Note: the PDK is modified. The flow below ran on IHP SG13G2 with a modified .lib file, in which the cells' delays, pin capacitances and power were randomly rescaled. The results are therefore not those of the original IHP SG13G2. The other PDK files (.lef, .gds, wire RC) are unchanged.

File: config.mk
export PLATFORM = ihp-sg13g2
export DESIGN_NAME = pick_ctrl
export DESIGN_NICKNAME = d
export VERILOG_FILES = /design/src/rtl/pick_pkg.sv /design/src/rtl/pick_hold_cnt.sv /design/src/rtl/pick_ctrl.sv
export SDC_FILE = /design/constraint.sdc
export NUM_CORES = 1
export LEC_CHECK = 0
export BUFFER_PORTS_ARGS = -buffer_cell sg13g2_buf_2
export CELL_PAD_IN_SITES_DETAIL_PLACEMENT = 2
export CELL_PAD_IN_SITES_GLOBAL_PLACEMENT = 2
export CORE_AREA = 18 18 81 84
export CTS_CLUSTER_DIAMETER = 80
export CTS_CLUSTER_SIZE = 5
export DETAILED_ROUTE_END_ITERATION = 10
export DIE_AREA = 0 0 99 102
export LIB_FILES = /design/modified/sg13g2_stdcell_typ_1p20V_25C.lib
export PLACE_DENSITY_LB_ADDON = 0.05
export SETUP_SLACK_MARGIN = 0.15
export SLEW_MARGIN = 20
export SYNTH_ARGS = -nofsm -noshare
export SYNTH_HDL_FRONTEND = slang
export SYNTH_SLANG_ARGS = --single-unit
File: constraint.sdc
create_clock -name frame_clk -period 0.8 [get_ports frame_clk]
set_input_delay 0.16 -clock frame_clk [delete_from_list [all_inputs] [get_ports frame_clk]]
set_output_delay 0.16 -clock frame_clk [all_outputs]
set_load 0.02 [all_outputs]
File: src/rtl/pick_pkg.sv
// Shared types for the pick controller: motion codes, FSM states,
// default key constants and the state-to-output decode helpers.
package pick_pkg;

    localparam logic [7:0] KEY_UP_DEF = 8'h1A;  // W
    localparam logic [7:0] KEY_DN_DEF = 8'h16;  // S
    localparam int         CNT_W      = 6;

    // Motion command sent to the pick mover; 101-111 are never produced.
    typedef enum logic [2:0] {
        DIR_HOLD = 3'b000,
        DIR_UP1  = 3'b001,
        DIR_DN1  = 3'b010,
        DIR_DN2  = 3'b011,
        DIR_UP2  = 3'b100
    } dir_t;

    typedef enum logic [2:0] {
        IDLE    = 3'd0,
        UP_SLOW = 3'd1,
        DN_SLOW = 3'd2,
        UP_FAST = 3'd3,
        DN_FAST = 3'd4
    } state_t;

    function automatic dir_t dir_of(input state_t s);
        case (s)
            UP_SLOW: dir_of = DIR_UP1;
            DN_SLOW: dir_of = DIR_DN1;
            UP_FAST: dir_of = DIR_UP2;
            DN_FAST: dir_of = DIR_DN2;
            default: dir_of = DIR_HOLD;
        endcase
    endfunction

    function automatic logic fast_of(input state_t s);
        fast_of = (s == UP_FAST) || (s == DN_FAST);
    endfunction

endpackage

File: src/rtl/pick_hold_cnt.sv
// Saturating 6-bit hold counter: counts consecutive held frames while
// the controller sits in a SLOW state. clr has priority over inc.
module pick_hold_cnt
    import pick_pkg::*;
(
    input  logic             frame_clk,
    input  logic             Reset,
    input  logic             clr,
    input  logic             inc,
    output logic [CNT_W-1:0] count
);

    // Clear, or step up once per frame and stick at all-ones.
    always_ff @(posedge frame_clk or posedge Reset) begin
        if (Reset) begin
            count <= '0;
        end else if (clr) begin
            count <= '0;
        end else if (inc && (count != {CNT_W{1'b1}})) begin
            count <= count + 1'b1;
        end
    end

endmodule

File: src/rtl/pick_ctrl.sv
// Keyboard-driven pick motion controller. One frame of latency from the
// sampled keycode to dir. Fast mode (2-step moves after HOLD_FRAMES held
// frames) exists only when PICK_CTRL_FAST_EN is defined; otherwise the
// FAST states and hold counter are not built and fast is tied low.
module pick_ctrl
    import pick_pkg::*;
#(
    parameter logic [7:0] KEY_UP      = KEY_UP_DEF,
    parameter logic [7:0] KEY_DN      = KEY_DN_DEF,
    parameter int         HOLD_FRAMES = 30
) (
    input  logic       frame_clk,
    input  logic       Reset,
    input  logic [7:0] keycode,
    output logic [2:0] dir,
    output logic       fast
);

    if (HOLD_FRAMES < 1 || HOLD_FRAMES > 63) begin : g_bad_hold
        $error("pick_ctrl: HOLD_FRAMES out of range 1..63");
    end

    state_t state;
    state_t state_nxt;

    wire key_up = (keycode == KEY_UP);
    wire key_dn = (keycode == KEY_DN);

`ifdef PICK_CTRL_FAST_EN
    logic [CNT_W-1:0] hold_count;
    logic             hold_inc;
    logic             hold_last;

    // Count only while the same direction stays held in its SLOW state.
    assign hold_inc  = (key_up && state == UP_SLOW) || (key_dn && state == DN_SLOW);
    assign hold_last = (hold_count == CNT_W'(HOLD_FRAMES - 1));

    pick_hold_cnt u_hold_cnt (
        .frame_clk (frame_clk),
        .Reset     (Reset),
        .clr       (!hold_inc),
        .inc       (hold_inc),
        .count     (hold_count)
    );

    // Next state: a key entering from anywhere else lands in its SLOW state
    // (so reversals skip IDLE); SLOW promotes to FAST on the last hold frame.
    always_comb begin
        state_nxt = IDLE;
        if (key_up) begin
            case (state)
                UP_SLOW: state_nxt = hold_last ? UP_FAST : UP_SLOW;
                UP_FAST: state_nxt = UP_FAST;
                default: state_nxt = UP_SLOW;
            endcase
        end else if (key_dn) begin
            case (state)
                DN_SLOW: state_nxt = hold_last ? DN_FAST : DN_SLOW;
                DN_FAST: state_nxt = DN_FAST;
                default: state_nxt = DN_SLOW;
            endcase
        end
    end

    // State register with outputs decoded from the next state, so dir and
    // fast change on the same edge that samples the key.
    always_ff @(posedge frame_clk or posedge Reset) begin
        if (Reset) begin
            state <= IDLE;
            dir   <= DIR_HOLD;
            fast  <= 1'b0;
        end else begin
            state <= state_nxt;
            dir   <= dir_of(state_nxt);
            fast  <= fast_of(state_nxt);
        end
    end
`else
    // Next state without fast mode: only the SLOW states are reachable.
    always_comb begin
        state_nxt = IDLE;
        if (key_up) begin
            state_nxt = UP_SLOW;
        end else if (key_dn) begin
            state_nxt = DN_SLOW;
        end
    end

    // State register with dir decoded from the next state.
    always_ff @(posedge frame_clk or posedge Reset) begin
        if (Reset) begin
            state <= IDLE;
            dir   <= DIR_HOLD;
        end else begin
            state <= state_nxt;
            dir   <= dir_of(state_nxt);
        end
    end

    assign fast = 1'b0;
`endif

endmodule

File: ihp-sg13g2_excerpts/config.mk
# Some lines of ihp-sg13g2/config.mk
# The design's config.mk overrides what is set with ?=.
export DONT_USE_CELLS += \
sg13g2_lgcp_1 \
sg13g2_sighold \
sg13g2_slgcp_1 \
sg13g2_dfrbp_2
export IO_PLACER_V ?= Metal2
export IO_PLACER_H ?= Metal3
export CORE_MARGIN ?= 17.5
export PLACE_DENSITY ?= 0.65
export MIN_ROUTING_LAYER    ?= Metal2
export MAX_ROUTING_LAYER    ?= Metal5
File: ihp-sg13g2_excerpts/tech.lef
# Some lines of ihp-sg13g2/lef/sg13g2_tech.lef
LAYER Metal2
  TYPE ROUTING ;
  DIRECTION VERTICAL ;
  PITCH 0.48 ;
  WIDTH 0.20 ;
END Metal2
LAYER Metal3
  TYPE ROUTING ;
  DIRECTION HORIZONTAL ;
  PITCH 0.42 ;
  WIDTH 0.20 ;
END Metal3
LAYER Metal4
  TYPE ROUTING ;
  DIRECTION VERTICAL ;
  PITCH 0.48 ;
  WIDTH 0.20 ;
END Metal4
LAYER Metal5
  TYPE ROUTING ;
  DIRECTION HORIZONTAL ;
  PITCH 0.42 ;
  WIDTH 0.20 ;
END Metal5
# Some lines of ihp-sg13g2/lef/sg13g2_stdcell.lef
SITE CoreSite
  CLASS CORE ;
  SIZE 0.48 BY 3.78 ;
END CoreSite
File: ihp-sg13g2_excerpts/setRC.tcl
# Some lines of ihp-sg13g2/setRC.tcl
# kohm/um and pF/um, for estimates until the routed wires are extracted.
set_layer_rc -layer Metal2 -resistance 2.53519E-03 -capacitance 1.69121E-04
set_layer_rc -layer Metal3 -resistance 1.54329E-03 -capacitance 1.82832E-04
set_layer_rc -layer Metal4 -resistance 6.31424E-04 -capacitance 1.66454E-04
set_layer_rc -layer Metal5 -resistance 6.84051E-04 -capacitance 8.57431E-05
set_wire_rc -signal -resistance 2.07259E-03 -capacitance 1.73072E-04
set_wire_rc -clock -resistance 2.48603E-03 -capacitance 1.44812E-04
File: ihp-sg13g2_excerpts/modified/cells.lib
/* modified .lib (not the original values) */
/* Excerpt of the modified library that the flow read. It holds, for a selection of cell families,
   the type with the most total area after synthesis. Some cells of the worst setup path after
   synthesis are included. Some of that path's arcs have their delay table, with only the index
   points near the path's slews and loads. Further tables are examples, with their first few index
   points only. Everything else is left out. */
/* /design/modified/sg13g2_stdcell_typ_1p20V_25C.lib (modified) */
library (sg13g2_stdcell_typ_1p20V_25C) {
  delay_model : table_lookup;
  capacitive_load_unit (1,pf);
  leakage_power_unit : "1pW";
  time_unit : "1ns";
  voltage_unit : "1V";
  nom_voltage : 1.2;
  power_lut_template (POWER_7x7ds1) {
    variable_1 : input_transition_time;
    variable_2 : total_output_net_capacitance;
  }
  lu_table_template (TIMING_DELAY_7x7ds1) {
    variable_1 : input_net_transition;
    variable_2 : total_output_net_capacitance;
  }
  power_lut_template (passive_POWER_7x1ds1) {
    variable_1 : input_transition_time;
  }
  cell (sg13g2_buf_1) {
    area : 7.2576;
    cell_leakage_power : 146.722;
    pin (X) {
      direction : "output";
      function : "A";
      timing () {
        related_pin : "A";
        timing_sense : positive_unate;
        timing_type : combinational;
        cell_rise (TIMING_DELAY_7x7ds1) {
          index_1 ("0.0186, 0.0966, 0.174");
          index_2 ("0.001, 0.0234");
          values ( \
            "0.0477129, 0.110702", \
            "0.0796553, 0.143259", \
            "0.0996365, 0.163948" \
          );
        }
      }
    }
    pin (A) {
      direction : "input";
      capacitance : 0.00201442;
      rise_capacitance : 0.00204053;
      fall_capacitance : 0.0019883;
    }
  }
  cell (sg13g2_dfrbpq_1) {
    area : 48.9888;
    cell_leakage_power : 571.778;
    pin (Q) {
      direction : "output";
      function : "IQ";
      timing () {
        related_pin : "CLK";
        timing_sense : non_unate;
        timing_type : rising_edge;
        cell_rise (TIMING_DELAY_7x7ds1) {
          index_1 ("0.0186, 0.0966");
          index_2 ("0.001, 0.0234, 0.039");
          values ( \
            "0.128176, 0.181676, 0.217195", \
            "0.158984, 0.212956, 0.24857" \
          );
        }
      }
    }
    pin (CLK) {
      direction : "input";
      capacitance : 0.00204956;
      rise_capacitance : 0.00219732;
      fall_capacitance : 0.00187718;
      internal_power () {
        rise_power (passive_POWER_7x1ds1) {
          index_1 ("0.0186, 0.0966");
          values ( \
            "0.00894791, 0.00863501" \
          );
        }
      }
    }
    pin (D) {
      direction : "input";
      capacitance : 0.00105052;
      rise_capacitance : 0.00104305;
      fall_capacitance : 0.00105799;
    }
    pin (RESET_B) {
      direction : "input";
      capacitance : 0.00376413;
      rise_capacitance : 0.00377148;
      fall_capacitance : 0.003758;
    }
    ff (IQ,IQN) {
      clear : "RESET_B'";
      clocked_on : "CLK";
      next_state : "D";
    }
  }
  cell (sg13g2_inv_1) {
    area : 5.4432;
    cell_leakage_power : 64.8933;
    pin (Y) {
      direction : "output";
      function : "!(A)";
      timing () {
        related_pin : "A";
        timing_sense : negative_unate;
        timing_type : combinational;
        cell_rise (TIMING_DELAY_7x7ds1) {
          index_1 ("0.0186, 0.0966");
          index_2 ("0.001, 0.0234");
          values ( \
            "0.0115162, 0.0475423", \
            "0.0223067, 0.0713322" \
          );
        }
      }
    }
    pin (A) {
      direction : "input";
      capacitance : 0.00306817;
      rise_capacitance : 0.00312354;
      fall_capacitance : 0.00301281;
    }
  }
  cell (sg13g2_nand2b_1) {
    area : 9.072;
    cell_leakage_power : 88.7464;
    pin (Y) {
      direction : "output";
      function : "!(!A_N*B)";
      timing () {
        related_pin : "A_N";
        timing_sense : positive_unate;
        timing_type : combinational;
        cell_fall (TIMING_DELAY_7x7ds1) {
          index_1 ("0.0186, 0.0966");
          index_2 ("0.001, 0.0234");
          values ( \
            "0.0601443, 0.152339", \
            "0.0910638, 0.183828" \
          );
        }
      }
      internal_power () {
        related_pin : "B";
        rise_power (POWER_7x7ds1) {
          index_1 ("0.0186, 0.0966, 0.174");
          index_2 ("0.001, 0.0234");
          values ( \
            "0.00185374, 0.00199267", \
            "0.00172248, 0.00187299", \
            "0.00184078, 0.00181824" \
          );
        }
      }
    }
    pin (A_N) {
      direction : "input";
      capacitance : 0.00181617;
      rise_capacitance : 0.0018404;
      fall_capacitance : 0.00179193;
    }
    pin (B) {
      direction : "input";
      capacitance : 0.00245055;
      rise_capacitance : 0.00254641;
      fall_capacitance : 0.0023547;
    }
  }
  cell (sg13g2_nor4_1) {
    area : 10.8864;
    cell_leakage_power : 81.8047;
    pin (Y) {
      direction : "output";
      function : "!(A+B+C+D)";
      timing () {
        related_pin : "A";
        timing_sense : negative_unate;
        timing_type : combinational;
        cell_rise (TIMING_DELAY_7x7ds1) {
          index_1 ("0.0186, 0.0966");
          index_2 ("0.001, 0.0234, 0.039");
          values ( \
            "0.0845851, 0.279299, 0.413158", \
            "0.103048, 0.298331, 0.432529" \
          );
        }
      }
      internal_power () {
        related_pin : "D";
        rise_power (POWER_7x7ds1) {
          index_1 ("0.0186, 0.0966, 0.174");
          index_2 ("0.001, 0.0234, 0.039");
          values ( \
            "0.00317443, 0.00344477, 0.00343446", \
            "0.00302556, 0.00324107, 0.00326809", \
            "0.00311442, 0.00318057, 0.00321055" \
          );
        }
      }
    }
    pin (A) {
      direction : "input";
      capacitance : 0.00325556;
      rise_capacitance : 0.00321812;
      fall_capacitance : 0.00329299;
    }
    pin (B) {
      direction : "input";
      capacitance : 0.00327327;
      rise_capacitance : 0.00326332;
      fall_capacitance : 0.00328321;
    }
    pin (C) {
      direction : "input";
      capacitance : 0.00323984;
      rise_capacitance : 0.00325493;
      fall_capacitance : 0.00322474;
    }
    pin (D) {
      direction : "input";
      capacitance : 0.00308752;
      rise_capacitance : 0.00318766;
      fall_capacitance : 0.0029874;
    }
  }
  cell (sg13g2_or2_1) {
    area : 9.072;
    cell_leakage_power : 126.385;
    pin (X) {
      direction : "output";
      function : "(A+B)";
      timing () {
        related_pin : "A";
        timing_sense : positive_unate;
        timing_type : combinational;
        cell_rise (TIMING_DELAY_7x7ds1) {
          index_1 ("0.0186, 0.0966, 0.174");
          index_2 ("0.001, 0.0234");
          values ( \
            "0.040584, 0.0880855", \
            "0.0673419, 0.11522", \
            "0.0845978, 0.133102" \
          );
        }
      }
    }
    pin (A) {
      direction : "input";
      capacitance : 0.001975;
      rise_capacitance : 0.00196744;
      fall_capacitance : 0.00198255;
    }
    pin (B) {
      direction : "input";
      capacitance : 0.0018377;
      rise_capacitance : 0.00187917;
      fall_capacitance : 0.00179622;
    }
  }
  cell (sg13g2_tielo) {
    area : 7.2576;
    cell_leakage_power : 46.2784;
    pin (L_LO) {
      direction : "output";
      function : "0";
    }
  }
}
# results with the modified .lib
# The excerpt's cells in the synthesized netlist

Instances and area:

| cell type | number | total area (µm²) |
|---|---|---|
| dfrbpq_1  | 2      | 98.0 |
| nand2b_1  | 4      | 36.3 |
| nor4_1    | 2      | 21.8 |
| buf_1     | 2      | 14.5 |
| or2_1     | 1      | 9.1 |
| tielo     | 1      | 7.3 |
| inv_1     | 1      | 5.4 |
| total     | 13     | 192.3 |

# Slew, load and delay along the worst setup path after synthesis

OpenSTA, ideal clock, no wires.

Path type: in2reg
Arrival at the input port: 0.1600 ns

Arc by arc:

| cell type | pins     | transitions  | input transition (ns) | fanout | load (pF) | arc delay (ns) | output arrival (ns) |
|---|---|---|---|---|---|---|---|
| nand2b_1  | A_N to Y | fall to fall | 0.0000                | 2      | 0.0066    | 0.0757         | 0.2357 |
| nor4_1    | A to Y   | fall to rise | 0.0503                | 1      | 0.0010    | 0.0925         | 0.3282 |

Arrival: 0.3282 ns
Data required time: 0.6940 ns
Slack: 0.3658 ns

# results with the modified .lib
==> results.toml <==
[clocking]
cts_htree_levels = 1
cts_tree = "built"
cts_buffer_depth = 2
cts.reportedPaths.clkPinSlew_ns = 0.02
cts-root-buf = "buf_2"
cts_sinks = 2
cts_resized = 0
cts_setup_buffers = 0
holdBufCountCts = 0
numCtsBuffers = 3

[floorplanning]
design.core.area_sq_um = 4010
num_io_pins = 14
n_tap_cell = 0
start_util = 0.0480
die-width_um = 99
dieHeight_um = 102
die_area_sq_um = 10100
rows = 17

[timing]
fin_tns_setup_ns = 0
drv_fanout = 0
slew_violations = 0
timing.slew.headroom = 0.964
period_needed_ns = 0.504
setup_violations = 0
hold_viol = 0
rsz0062_at_grt = "no"
tightest_slew_ns = 0.0894
period_share = 0.630
clock.fmax_ghz = 1.99
timing.final.ws_setup_ns = 0.296

[critical_path]
critPathLaunchType = "register"
cp_num_buf_inv = 1
path_delay_family = "flip-flops"
crit_start = "dir[0]"
path_cells = "buf_2"
crit_type = "register to primary output"
cp_data_arrival_time_ns = 0.34
cp_slowest_cell = "dfrbpq_1"
cp.required_ns = 0.64
endpoint_kind = "primary output"
path_max_fanout = 1
max_stage_delay_ns = 0.13
crit_cells = 1

[drt]
drt_wl_total_um = 732
wl_metal3_um = 327
wl_metal2_um = 404
dr.pass1.iters = 3
wl_metal4_um = 0
drc = 0
via_count = 112
ant_nets = 0
vias_per_cell = 4.31
wl_per_cell_um = 28.2
drt_iter0_markers = 2

[job]
max_cap_viol_count = 0

[cells_and_area]
syn_to_final_growth_pct = 62.3
utilization = 0.0778
fin_cells = 26
layout-drive-gt1-share = 0.538
largest_reg_flops = 2
seqCellArea_sq_um = 98.0
fillerInstances = 327
multi_input_area_sq_um = 67.1
diodes = 0
fin_nets = 38
regMostFlops = "dir"
largestRegisters = "dir (2)"

[yosys]
synth_area_leaders = "dfrbpq_1, nand2b_1, nor4_1, buf_1, or2_1"
synth-seq-area-share = 0.509
synth_cell_types = 7
synth_top_area_share = 0.509
ys_warn_count = 1
synth_most_common_cell = "nand2b_1"
yosysTopAreaCell = "dfrbpq_1"
ys_ff_latch = 2
synthTopCellsByCount = "nand2b_1, buf_1, dfrbpq_1, nor4_1"
ys.flop_type = "dfrbpq_1"
synth.avg_cell_area_sq_um = 14.8
syn-cell-area_sq_um = 192
synthCells = 13

[pwr]
peakVddDrop_uv = 202
pwr-share-clk = 0.437
swShare = 0.175
p_total_mw = 0.246
leakagePower_nw = 184
power_density_nw_per_um2 = 787
power_frac_comb = 0.114
internal-power_mw = 0.202
seqPwrFrac = 0.449
switching_power_mw = 0.0431

[hold_path]
hp-start = "keycode[2]"
min_path_cells = 3
hold_class = "primary input to register"

[placement]
preCtsSetupSlack_ns = 0.235
globalplace.congestion = 0.495
place.port_buffers = 11
dpl.hpwl_um = 650
place_inst = 23

[global_route]
grt_pass1_wl_mm = 1.05
grt_pass1_vias = 139
overflow = 0
grt_max_degree = 3
grt_usage = 0.0115
antenna_found_initial = 0

[outcome]
status = "finished clean"
==> path summary, 6_finish.rpt <==
kind | end | slack [ns]
setup / recovery | dir[0] | 0.30
hold / removal | dir[1] | 0.19
max in group asynchronous | dir[1] | 0.58
min in group asynchronous | dir[0] | 0.20
==> cell type report <==
class	instances	area share
multi-input combinational	7	0.215
sequential	2	0.314
inverter	1	0.0174
timing repair buffer	11	0.320
tie	2	0.0465
clock buffer	3	0.0872
==> per-layer routing <==
| metal | global-route usage | share of wire | up-vias |
|---|---|---|---|
| Metal5 | 0 | 0 | - |
| Metal4 | 0 | 0 | 0 |
| Metal3 | 0.0197 | 0.45 | 0 |
| Metal2 | 0.0268 | 0.55 | 47 |
| Metal1 | - | - | 65 |
==> worst min-delay path, delay by kind of cell <==
family	cells	cell delay, ns
buf+inv	1	0.06
simple gates	2	0.07
==> cells in the final DEF (no fill, tap or decap), drive strengths merged <==
cell    count
buf        14
dfrbpq      2
inv         1
nand2b      4
nor4        2
or2         1
tielo       2
==> power groups by stage <==
stage,clock (mW),combinational [mW],sequential [mW]
detailed placement,0,0.0281,0.111
floorplan,0,0.0131,0.111
CTS,0.112,0.0281,0.110
global route,0.121,0.0310,0.110
finish,0.107,0.0281,0.110
global placement,0,0.0272,0.111
==> stage by stage <==
stage	hold WS (ns)	cell area, sq um
floorplan	0.234	200
global placement	0.319	285
detailed placement	0.321	285
CTS	0.195	312
global route	0.197	312
finish	0.193	312
==> logic make-up after synthesis <==
family / count (synthesis) / synth area share
other: 1 / 0.0377
buffers and inverters: 3 / 0.104
DFF: 2 / 0.509
and+or+nand+nor: 7 / 0.349
Power figures use the tool's default switching activity.
